### src/rtl/decoder_2x4_pulse.sv
// rtl/decoder_2x4_pulse.sv - registered 2-to-4 decoder turning encoded codes into timed one-hot strobes
module decoder_2x4_pulse #(
    parameter int PULSE_LEN = 4,
    parameter int CNT_W     = 8
) (
    input  logic clk,
    input  logic rst_n,
    input  logic v,
    input  logic y1,
    input  logic y0,
    output logic ready,
    output logic out3,
    output logic out2,
    output logic out1,
    output logic out0,
    output logic busy
);

    typedef enum logic {
        IDLE  = 1'b0,
        PULSE = 1'b1
    } state_t;

    // Counter runs PULSE_LEN-1 down to 0, so the strobe spans exactly PULSE_LEN cycles.
    localparam logic [CNT_W-1:0] CNT_RELOAD = CNT_W'(PULSE_LEN - 1);
    localparam logic [CNT_W-1:0] CNT_ONE    = CNT_W'(1);

    state_t           state;
    state_t           state_nxt;
    logic             pend_valid;
    logic [1:0]       pend_code;
    logic [1:0]       active_code;
    logic [CNT_W-1:0] cnt;
    logic             cnt_zero;
    logic             load;
    logic             accept;

    // A pending entry blocks new codes, so accept and consume never coincide.
    assign ready    = !pend_valid;
    assign accept   = v && ready;
    assign cnt_zero = (cnt == '0);

    // The pending code moves into the active register when idle or when the current strobe expires.
    assign load = pend_valid && ((state == IDLE) || cnt_zero);

    // State register.
    always_ff @(posedge clk or negedge rst_n) begin
        if (!rst_n) begin
            state <= IDLE;
        end else begin
            state <= state_nxt;
        end
    end

    // Next-state logic: a pending code at the last pulse cycle keeps us in PULSE with no gap.
    always_comb begin
        state_nxt = state;
        case (state)
            IDLE: begin
                if (pend_valid) begin
                    state_nxt = PULSE;
                end
            end
            PULSE: begin
                if (cnt_zero && !pend_valid) begin
                    state_nxt = IDLE;
                end
            end
            default: state_nxt = IDLE;
        endcase
    end

    // Pending buffer, active code and pulse counter.
    always_ff @(posedge clk or negedge rst_n) begin
        if (!rst_n) begin
            pend_valid  <= 1'b0;
            pend_code   <= 2'b00;
            active_code <= 2'b00;
            cnt         <= '0;
        end else begin
            if (accept) begin
                pend_valid <= 1'b1;
                pend_code  <= {y1, y0};
            end else if (load) begin
                pend_valid <= 1'b0;
            end

            if (load) begin
                active_code <= pend_code;
                cnt         <= CNT_RELOAD;
            end else if ((state == PULSE) && !cnt_zero) begin
                cnt <= cnt - CNT_ONE;
            end
        end
    end

    // Strobes decode purely from registered state, so at most one line is ever high.
    always_comb begin
        out0 = 1'b0;
        out1 = 1'b0;
        out2 = 1'b0;
        out3 = 1'b0;
        busy = 1'b0;
        if (state == PULSE) begin
            busy = 1'b1;
            case (active_code)
                2'b00:   out0 = 1'b1;
                2'b01:   out1 = 1'b1;
                2'b10:   out2 = 1'b1;
                default: out3 = 1'b1;
            endcase
        end
    end

endmodule

### config.mk
export PLATFORM = asap7
export DESIGN_NAME = decoder_2x4_pulse
export DESIGN_NICKNAME = d
export VERILOG_FILES = /design/src/rtl/decoder_2x4_pulse.sv
export SDC_FILE = /design/constraint.sdc
export NUM_CORES = 1
export LEC_CHECK = 0
export BUFFER_PORTS_ARGS = -buffer_cell BUFx3_ASAP7_75t_R
export CAP_MARGIN = 5
export CORE_ASPECT_RATIO = 1.1
export CORE_MARGIN = 1
export CORE_UTILIZATION = 45
export CORNER = WC
export CTS_CLUSTER_SIZE = 10
export DETAILED_ROUTE_END_ITERATION = 7
export PLACE_DENSITY = 0.76
export SLEW_MARGIN = 20
export SYNTH_ARGS = -nofsm -noshare
export SYNTH_HDL_FRONTEND = slang
export SYNTH_SLANG_ARGS = --single-unit
### constraint.sdc
# times in ps, capacitances in fF
create_clock -name clk -period 310 [get_ports clk]
set_clock_uncertainty 20 [all_clocks]
set_input_delay 31 -clock clk [delete_from_list [all_inputs] [get_ports clk]]
set_output_delay 31 -clock clk [all_outputs]
set_load 1 [all_outputs]
# Word-level counts from Yosys, hierarchy flattened
# Cells that the tools add are included.
# totals
elab_cells,37
inputBits,5
out_inout_bits,6
reg_bits,14
# classes
n_reduce_logical,12
mux,16
add_sub_neg,1
n_eq_ne,2
bitwise,1
# op_table
cell,n
$mux 8,2
$mux 1,13
$logic_not 8->1,1
$sub 8x1->8 const B,1
$logic_and 1x1->1,4
$reduce_bool 2->1,2
$reduce_or 3->1,1
$eq 2x1->1 const B,1
$eq 2x2->1 const B,1
$logic_not 1->1,2
$logic_not 2->1,1
$pmux 1 s2,1
$logic_or 1x1->1,1
$not 1->1,1

# Logic depth before layout (Yosys ltp)
# Gate-level depths: netlist (run 1).
# depth
depth_word,5
mapped_depth,5
depth_no_buf,3

# Worst setup path before layout (run 1)
# OpenSTA, ideal clock, no wires.
# synth_timing
path_kind,flip-flop to flip-flop
start,register cnt[0]
end,register cnt[5]
path_buffers,1
arrival_time_ps,307.3
required_ps,255.4
setup_time_ps,34.6
path_stages_with_launch,5
setup_slack_ps,-52.0
period_less_slack_ps,362.0
path_cell_list,DFFASRHQNx1 AND4x2 BUFx6f AND4x2 AO211x2
# synth_between
elab_chain_cells,4
elab_cells_between_ends,9
cone_classes,add/sub (1); mux (2); reduce/logical (6)
# synth_rtl
element,line,rtl
from (decl),33,logic [CNT_W-1:0] cnt;
from (signal assigned),92,cnt <= cnt - CNT_ONE;
branches (longest 4 deep; another with $sub 8x1->8),n/a,
# Parallel ways; which one is timed is not known. The select of a mux whose other input is x is not followed.
# A chain may end at the register's enable or synchronous reset.

# Worst setup path after layout (run 1)
# layout_timing
start,register state
end,output out3
# layout_between
elab_chain_cells,1
# layout_rtl
element,line,rtl
from (decl),28,state_t state;
from (signal assigned),51,state <= state_nxt;
$mux 1,104,if (state == PULSE) begin
to (decl),12,"output logic out3,"
# Every way passes these cells.

==> results of run 1 <==
## timing repair
| action | in CTS | in global routing |
|---|---|---|
| hold endpoints to repair | 17 | 0 |
| pin swaps | 5 | 0 |
| gates resized for setup | 5 | 3 |
| endpoints found under the setup margin | 11 | 18 |
| setup buffers | 6 | 1 |
| hold buffers | 8 | 0 |
## metal layers
metal	vias to the layer above	GRT usage [%]	part of all wire (%)
M7	-	0	0
M4	7	1.82	5.6
M1	372	-	-
M5	0	2.17	1.9
M6	0	0	0
M2	494	12.2	38
M3	43	12.0	53
## cell usage in the layout (no fill, tap or decap), types with 2 or more instances in the layout
cell type,n
AOI221x1,2
AOI21x1,2
OAI21x1,2
BUFx6f,4
OAI22x1,3
NAND2x1,9
BUFx3,14
BUFx2,24
INVx1,9
AOI211x1,2
AND2x2,6
AO21x1,5
TIEHIx1,14
OR3x1,2
AND4x2,3
OA21x2,3
OR2x2,3
AND3x1,7
DFFASRHQNx1,14
## sequential cells by signal, summed over array words and instances, names as in the netlist
name / cells
active_code: 2
cnt: 8
pend_code: 2
pend_valid: 1
state: 1
## power by group through the flow
stage | clock network [mW] | logic [mW] | registers, mW
3_3_place_gp | 0 | 0.123 | 0.0735
5_1_grt | 0.0218 | 0.140 | 0.0735
3_5_place_dp | 0 | 0.124 | 0.0739
2_1_floorplan | 0 | 0.0918 | 0.0807
6_report | 0.0199 | 0.134 | 0.0725
4_1_cts | 0.0203 | 0.132 | 0.0727
## critical path, stage by stage, from the launching register on
cell         delay, ps
DFFASRHQNx1        106
BUFx3               41
OR3x1               41
INVx1               15
BUFx3               25
## layout make-up
type | instances | area share, %
multi-input combinational | 54 | 34.6
sequential | 14 | 31.4
clock buffer | 3 | 1.30
tie | 14 | 3.63
timing repair buffer | 39 | 19.8
tap | 38 | 6.56
inverter | 10 | 2.68
## through the flow
stage                     worst slack [ps]  power [mW]  utilization [%]
after floorplan                      -51.8       0.173                -
after global placement               -4.12       0.196             61.3
after detailed placement             -6.43       0.198             61.3
after CTS                            -30.8       0.225             67.1
after global routing                 -41.1       0.235             67.7
final                                -30.6       0.226             67.7
## synthesized netlist by cell type
cell type	count	area share [%]
OR3x1	2	1.5
AO22x1	1	1.1
OAI21x1	2	1.9
AND2x2	6	4.4
INVx2	1	0.48
AOI211x1	2	2.9
AND4x2	2	1.9
TIEHIx1	1	0.36
OAI22x1	3	3.6
AOI21x1	2	1.9
INVx1	9	3.3
NAND2x1	10	7.3
BUFx3	2	1.5
AND3x1	7	5.1
BUFx2	2	1.2
AO211x2	1	1.9
AO21x1	6	4.4
OA21x2	3	2.5
BUFx6f	1	1.2
DFFASRHQNx1	14	44
OR2x2	3	2.2
OA211x2	1	0.97
AND4x1	1	0.85
AOI221x1	2	3.4
## how the worst max path moves through the flow
| stage | cells after the start | to | slack, ps |
|---|---|---|---|
| CTS | 4 | out3 | -31 |
| finish | 4 | out3 | -31 |
| detailed placement | 4 | cnt[2] | -6 |
| floorplan | 4 | cnt[5] | -52 |
| global placement | 4 | cnt[1] | -4 |
| global route | 4 | out3 | -41 |
## logic make-up after synthesis
kind of cell,count (synthesis)
AO/OA/AOI/OAI,23
buffers and inverters,15
flip-flops,14
other,1
AND/OR/NAND/NOR,31
==> results.md, run 1 <==
* Cells after DPL at 154
* Wire length on M2 at between 80 and 90 um
* Placed cell area at 15.3 um^2
* Simple-gate share of the synthesized area at 23.2%
* Post-Layout Cell Count at 172
* Clock Tree Buf Depth at 2
* Reg2Reg Setup Slack at -26 ps
* Via count at 916
* Setup ws final at -30.6 ps
* Drt drc at 0
* Worst-skew pair later-pin latency at 61 ps
* Initial Utilization at 48.2%
* Post-synthesis cell type count at 24
* DRT Pass-1 Iters at 2
* Setup TNS at -180 ps
* Worst hold margin at around 9 ps
* Routed WL at around 220 um
* Crit path max fanout at 2
* Final setup fails at 13
* IO Count at 11
* Final Max Slew Viols at 0
* Mean number of vias per cell at between 5 and 6
* Largest family of logic cells by synthesized area: compound AO/OA/AOI/OAI gates
* CP Capture Type: output port
* Worst-margin pin slew at 95.8 ps
* Vias in the first global route at between 900 and 1000
* Diode count at 0
* Final nets at 141
* Critical path arrival at 290 ps
* Register-to-Register Path Depth at 5
* Hold depth at 4
* Startpoint type of the worst setup path: flop
* 1st-iter DRT viols at 7
* Fmax at around 2.9 GHz
* Clock slew at reported path FFs at 37 ps
* Rel. slew slack at approximately 70%
* Sw Pwr at 0.0834 mW
* Fin crit period at 341 ps
* Flop pwr share at 32.1%
* Clock Root Buffer: BUFx2
* H-tree Lvls at 1
* Routed Antenna Nets at 0
* Dpl hpwl at ~150 um
* Final GP Congestion at about 0.49
* Core area at 24.9 um^2
* CP startpoint: state
* Register area share after synthesis at between 40% and 50%
* Die area at 51.4 um^2
* PortBufs at 10
* CTS tree: built
* RR Startpoint: state
* Combinational group share of total power at 59.1%
* Filler instances at 140
* Type of the worst setup path: reg -> out
* Switching Share at about 37%
* M4 Routed Length at about 12 um
* FP Rows at 19
* Outcome: finished, violations left
* Synth Instances at 84
* Failing checks: setup timing
* Die Span X at approximately 6.9 um
* Die Y at 7.42 um
* Post-synthesis adder-cell area fraction at 0%
* Xor/xnor cell area share of the yosys netlist at 0%
* Critical R2R Capture: cnt[1]
* Compound-Gate Fraction of Synth Area at 24.7%
* Largest net degree at the start of global routing at 15
* Worst hold path class: in -> reg
* Internal Pwr Total at about 0.14 mW
* Sink Count at 14
* PD cells at 13400 nW/um^2
* M3 Wirelength at 115 um
* Worst EP required at 259 ps
* Overflow after GRT at 0
* Clock power share at 8.8%
* Area taken by multi-input logic gates at 5.85 um^2
* Worst Hold Path EP: pend_valid
* Post-route cell area at 16.9 um^2
* First-pass GRT wire length at 395 um
* P_leak at 188 nW
* Share of layout cells above drive strength 1 at 46.3%
* Yosys warnings at 1
* Max-Cap Viols at 0
* Mapped Area at 12.0 um^2
* Post-route clock period utilization at 110%
* RSZ-0062 raised after global routing: yes
* Syn Area/Cell at around 0.14 um^2
* Register area at 5.31 um^2
* Final Hold Vio Count at 0
* HP Start: v
* Max IR drop VDD at 6.36 mV
* Total GRT Usage at 5.78%
* Yosys reg bits at 14
* Area grow syn2layout at 40.4%
* Wirelength per Cell at about 1.3 um
* CTS Buf Count at 3
Note: power is estimated with default switching activity, not from simulation.
==> run 2, diff against run 1 <==
--- a/config.mk
+++ b/config.mk
@@ -9,11 +9,11 @@
 export CAP_MARGIN = 5
 export CORE_ASPECT_RATIO = 1.1
 export CORE_MARGIN = 1
-export CORE_UTILIZATION = 45
+export CORE_UTILIZATION = 50
 export CORNER = WC
 export CTS_CLUSTER_SIZE = 10
 export DETAILED_ROUTE_END_ITERATION = 7
-export PLACE_DENSITY = 0.76
+export PLACE_DENSITY = 0.77
 export SLEW_MARGIN = 20
 export SYNTH_ARGS = -nofsm -noshare
 export SYNTH_HDL_FRONTEND = slang
==> results.md, run 2 (same netlist as run 1, synthesis figures left out) <==
* Die area at 47.7 um^2
* Vias in the first global route at 870
* Routed Antenna Nets at 0
* Largest net degree at the start of global routing at 15
* Area grow syn2layout at 40.2%
* Worst hold margin at 15.7 ps
* Sink Count at 14
* Final setup fails at 11
* Reg with most FFs: cnt
* Type of the worst setup path: reg -> out
* Leading cell type in the layout, fill and taps excluded: BUFx2
* Initial Utilization at 53.3%
* Mean number of vias per cell at about 5.5
* P_leak at 188 nW
* Clock slew at reported path FFs at 40 ps
* Drt drc at 0
* RSZ-0062 raised after global routing: yes
* Clock Root Buffer: BUFx2
* Setup ws final at -30.1 ps
* Overflow after GRT at 0
* Die Y at 7.14 um
* Final nets at 141
* Worst-skew pair later-pin latency at 63 ps
* Routed WL at 219 um
* Outcome: finished, violations left
* CTS tree: built
* Fin crit period at roughly 340 ps
* H-tree Lvls at 1
* Final Max Slew Viols at 0
* Total GRT Usage at 6.41%
* Worst EP required at 259 ps
* Die Span X at 6.68 um
* PD cells at 13800 nW/um^2
* Post-Layout Cell Count at ~170
* PortBufs at 10
* Via count at about 930
* Top flop regs: cnt x8, active_code x2, pend_code x2
* Max IR drop VDD at 5.49 mV
* Final GP Congestion at between 0.4 and 0.5
* Max-Cap Viols at 0
* First-pass GRT wire length at about 380 um
* Diode count at 0
* Post-route clock period utilization at 110%
* Fmax at 2.94 GHz
* CTS Buf Count at 3
* Worst-margin pin slew at between 90 and 100 ps
* Worst hold path class: in -> async
* Critical path arrival at between 200 and 300 ps
* DRT Pass-1 Iters at 3
* Failing checks: setup timing
* CP Capture Type: output port
* 1st-iter DRT viols at 17
* Startpoint type of the worst setup path: flop
* Crit path max fanout at 2
* Final Util at about three quarters
* Core area at roughly 23 um^2
* Cells after DPL at 152
* Final Hold Vio Count at 0
* Dpl hpwl at about 160 um
* Wirelength per Cell at roughly 1.3 um
* Max reg flops at 8
* Rel. slew slack at between 70% and 80%
* FP Rows at 18
* Clock Tree Buf Depth at 2
* IO Count at 11
* Share of layout cells above drive strength 1 at 45.9%
* Most frequent cells in the layout: BUFx2 (25), DFFASRHQNx1 (14), TIEHIx1 (14), BUFx3 (14), NAND2x1 (10)
* Post-place setup slack at -4.70 ps
* Setup TNS at -157 ps
[run 2: changes by cell type in the layout (fill, tap and decap cells not counted), sizes merged]
cell  before  now
BUF       42   43
[run 2: stage by stage]
stage,area (um^2),total power [mW]
2_1_floorplan,12.6,0.173
3_3_place_gp,15.2,0.194
3_5_place_dp,15.2,0.196
4_1_cts,16.8,0.232
5_1_grt,16.9,0.241
6_report,16.9,0.232
[run 2: critical path, stage by stage, from the launching register on]
cell,delay (ps)
DFFASRHQNx1,105
BUFx3,41
OR3x1,42
INVx1,14
BUFx3,25
[run 2: where the power goes]
| group | leakage (nW) | internal, mW | switching, mW |
|---|---|---|---|
| Combinational | 149 | 0.0698 | 0.0597 |
| Clock | 6.13 | 0.0162 | 0.0132 |
| Sequential | 33.5 | 0.0627 | 0.0105 |
[run 2: worst paths after layout]
path,depth (start not counted),slack [ps],startpoint,end
worst max-delay path,4,-30,state,out3
worst min-delay path,4,16,rst_n,state
worst max register to register,5,-22,state,cnt[1]
worst min register to register,2,83,cnt[7],cnt[7]
max in group asynchronous,4,222,rst_n,cnt[5]
min in group clk,4,16,v,pend_valid
[run 2: area by class of cell]
cell class | count | area, um^2
clock buffer | 4 | 0.394
fill | 128 | 5.70
inverter | 10 | 0.452
multi-input combinational | 54 | 5.79
sequential | 14 | 5.31
tap | 36 | 1.05
tie | 14 | 0.612
timing repair buffer | 39 | 3.27
[run 2: per-layer routing]
metal	track usage (%)	vias to the layer above	routed length [um]
M6	0	0	0
M2	13.2	508	75
M3	13.0	46	115
M5	2.80	0	7
M7	0	-	0
M1	-	373	-
M4	2.37	7	21
[run 2: timing repair]
action / in CTS / in global routing
resized for setup: 5 / 2
pin swaps: 3 / 3
hold buffers: 8 / 0
setup buffers: 7 / 0
hold endpoints to repair: 17 / 0
endpoints found under the setup margin: 13 / 15
==> run 3, diff against run 2 <==
--- a/config.mk
+++ b/config.mk
@@ -14,6 +14,7 @@
 export CTS_CLUSTER_SIZE = 10
 export DETAILED_ROUTE_END_ITERATION = 7
 export PLACE_DENSITY = 0.77
+export RECOVER_POWER = 100
 export SLEW_MARGIN = 20
 export SYNTH_ARGS = -nofsm -noshare
 export SYNTH_HDL_FRONTEND = slang
==> results.md, run 3 (same netlist as run 1, synthesis figures left out) <==
* 1st-iter DRT viols at 17
* Initial Utilization at 53.3%
* Dpl hpwl at 159 um
* Outcome: finished, violations left
* H-tree Lvls at 1
* Post-route clock period utilization at 110%
* P_leak at 188 nW
* First-pass GRT wire length at about 380 um
* PortBufs at 10
* Total GRT Usage at ~6.4%
* Worst hold margin at 16.0 ps
* Setup ws final at -30.1 ps
* Max IR drop VDD at 5.49 mV
* Leading cell type in the layout, fill and taps excluded: BUFx2
* FP Rows at 18
* Fmax at 2.94 GHz
* Fin crit period at 340 ps
* Global Route M2 Usage at between 10% and 20%
* CTS tree: built
* IO Count at 11
* Sink Count at 14
* Final GP Congestion at 0.475
* Final Max Slew Viols at 0
* Diode count at 0
* Placed cell area at ~15 um^2
* Wirelength per Cell at 1.28 um
* Via count at 933
* Final setup fails at 11
* DRT Pass-1 Iters at 3
* Routed WL at 219 um
* RR Startpoint: state
* Top flop regs: cnt x8, active_code x2, pend_code x2
* CP startpoint: state
* Core area at 22.6 um^2
* Die Span X at 6.68 um
* Worst-margin pin slew at 93.4 ps
* Clock Root Buffer: BUFx2
* Share of layout cells above drive strength 1 at a little under half
* Reg with most FFs: cnt
* RSZ-0062 raised after global routing: yes
* Clock Tree Buf Depth at 2
* Drt drc at 0
* Die area at 47.7 um^2
* Worst EP required at 259 ps
* M4 Use GR at 2.37%
* Rel. slew slack at 70.8%
* Total power at 0.232 mW
* Global routing M3 resource utilization at 13.0%
* Overflow after GRT at 0
* Area grow syn2layout at 40.1%
* Type of the worst setup path: reg -> out
* Cells after DPL at 152
* Most frequent cells in the layout: BUFx2 (26), DFFASRHQNx1 (14), TIEHIx1 (14)
* Clock slew at reported path FFs at 40 ps
* Reg2Reg Setup Slack at -22 ps
* Worst hold path class: in -> reg
* PD cells at 13800 nW/um^2
* Max-Cap Viols at 0
* GR peak layer: M2
* Die Y at 7.14 um
* Vias in the first global route at 870
* Final Hold Vio Count at 0
* HP Start: v
* CP Capture Type: output port
* Crit path max fanout at 2
* Failing checks: setup timing
* Worst-skew pair later-pin latency at 63 ps
* Final nets at about 140
* Critical path arrival at 289 ps
* Hold depth at 4
* Startpoint type of the worst setup path: flop
* Post-route cell area at 16.9 um^2
* Mean number of vias per cell at between 5 and 6
* Largest net degree at the start of global routing at 15
* CTS Buf Count at 3
* Max reg flops at 8
* Post-Layout Cell Count at 171
* Routed Antenna Nets at 0
* Register-to-Register Path Depth at 5
==> run 3: per-layer routing <==
metal	vias up	part of all wire, %	wire length [um]
M1	373	-	-
M2	507	34	75
M3	46	52	114
M4	7	9.6	21
M5	0	3.2	7
M6	0	0	0
M7	-	0	0
==> run 3: final timing paths <==
check | endpoint
setup reg to reg | cnt[1]
min in group asynchronous | state
max in group asynchronous | cnt[5]
hold reg to reg | cnt[7]
setup / recovery | out3
hold / removal | pend_valid
==> run 3: final cells by class <==
cell class,instances,area [um^2]
Fill cell,129,5.72
Inverter,10,0.452
Tie cell,14,0.612
Sequential cell,14,5.31
Timing Repair Buffer,39,3.25
Multi-Input combinational cell,54,5.79
Tap cell,36,1.05
Clock buffer,4,0.394
==> run 3: timing repair <==
action	4_1_cts	5_1_grt
resized for setup	5	2
endpoints found under the setup margin	13	15
setup buffers	7	0
endpoints found under the hold margin	17	0
pin swaps	3	3
hold buffers	8	0
==> run 3: critical path: stages (launching register included) <==
cell and delay [ps]:
DFFASRHQNx1 105, BUFx3 41, OR3x1 42, INVx1 14, BUFx3 25
==> run 3: per-stage QoR <==
stage	utilization, %	TNS (ps)	setup slack [ps]
finish	74.7	-157	-30.1
global route	74.7	-274	-41.9
CTS	74.6	-155	-31.2
detailed placement	67.2	-14.1	-4.70
global placement	67.2	-0.723	-0.723
floorplan	-	-137	-51.8
==> run 3: where the power goes <==
group	switching (mW)	internal (mW)
combinational	0.0597	0.0698
sequential	0.0105	0.0627
clock	0.0132	0.0162
total	0.0833	0.149
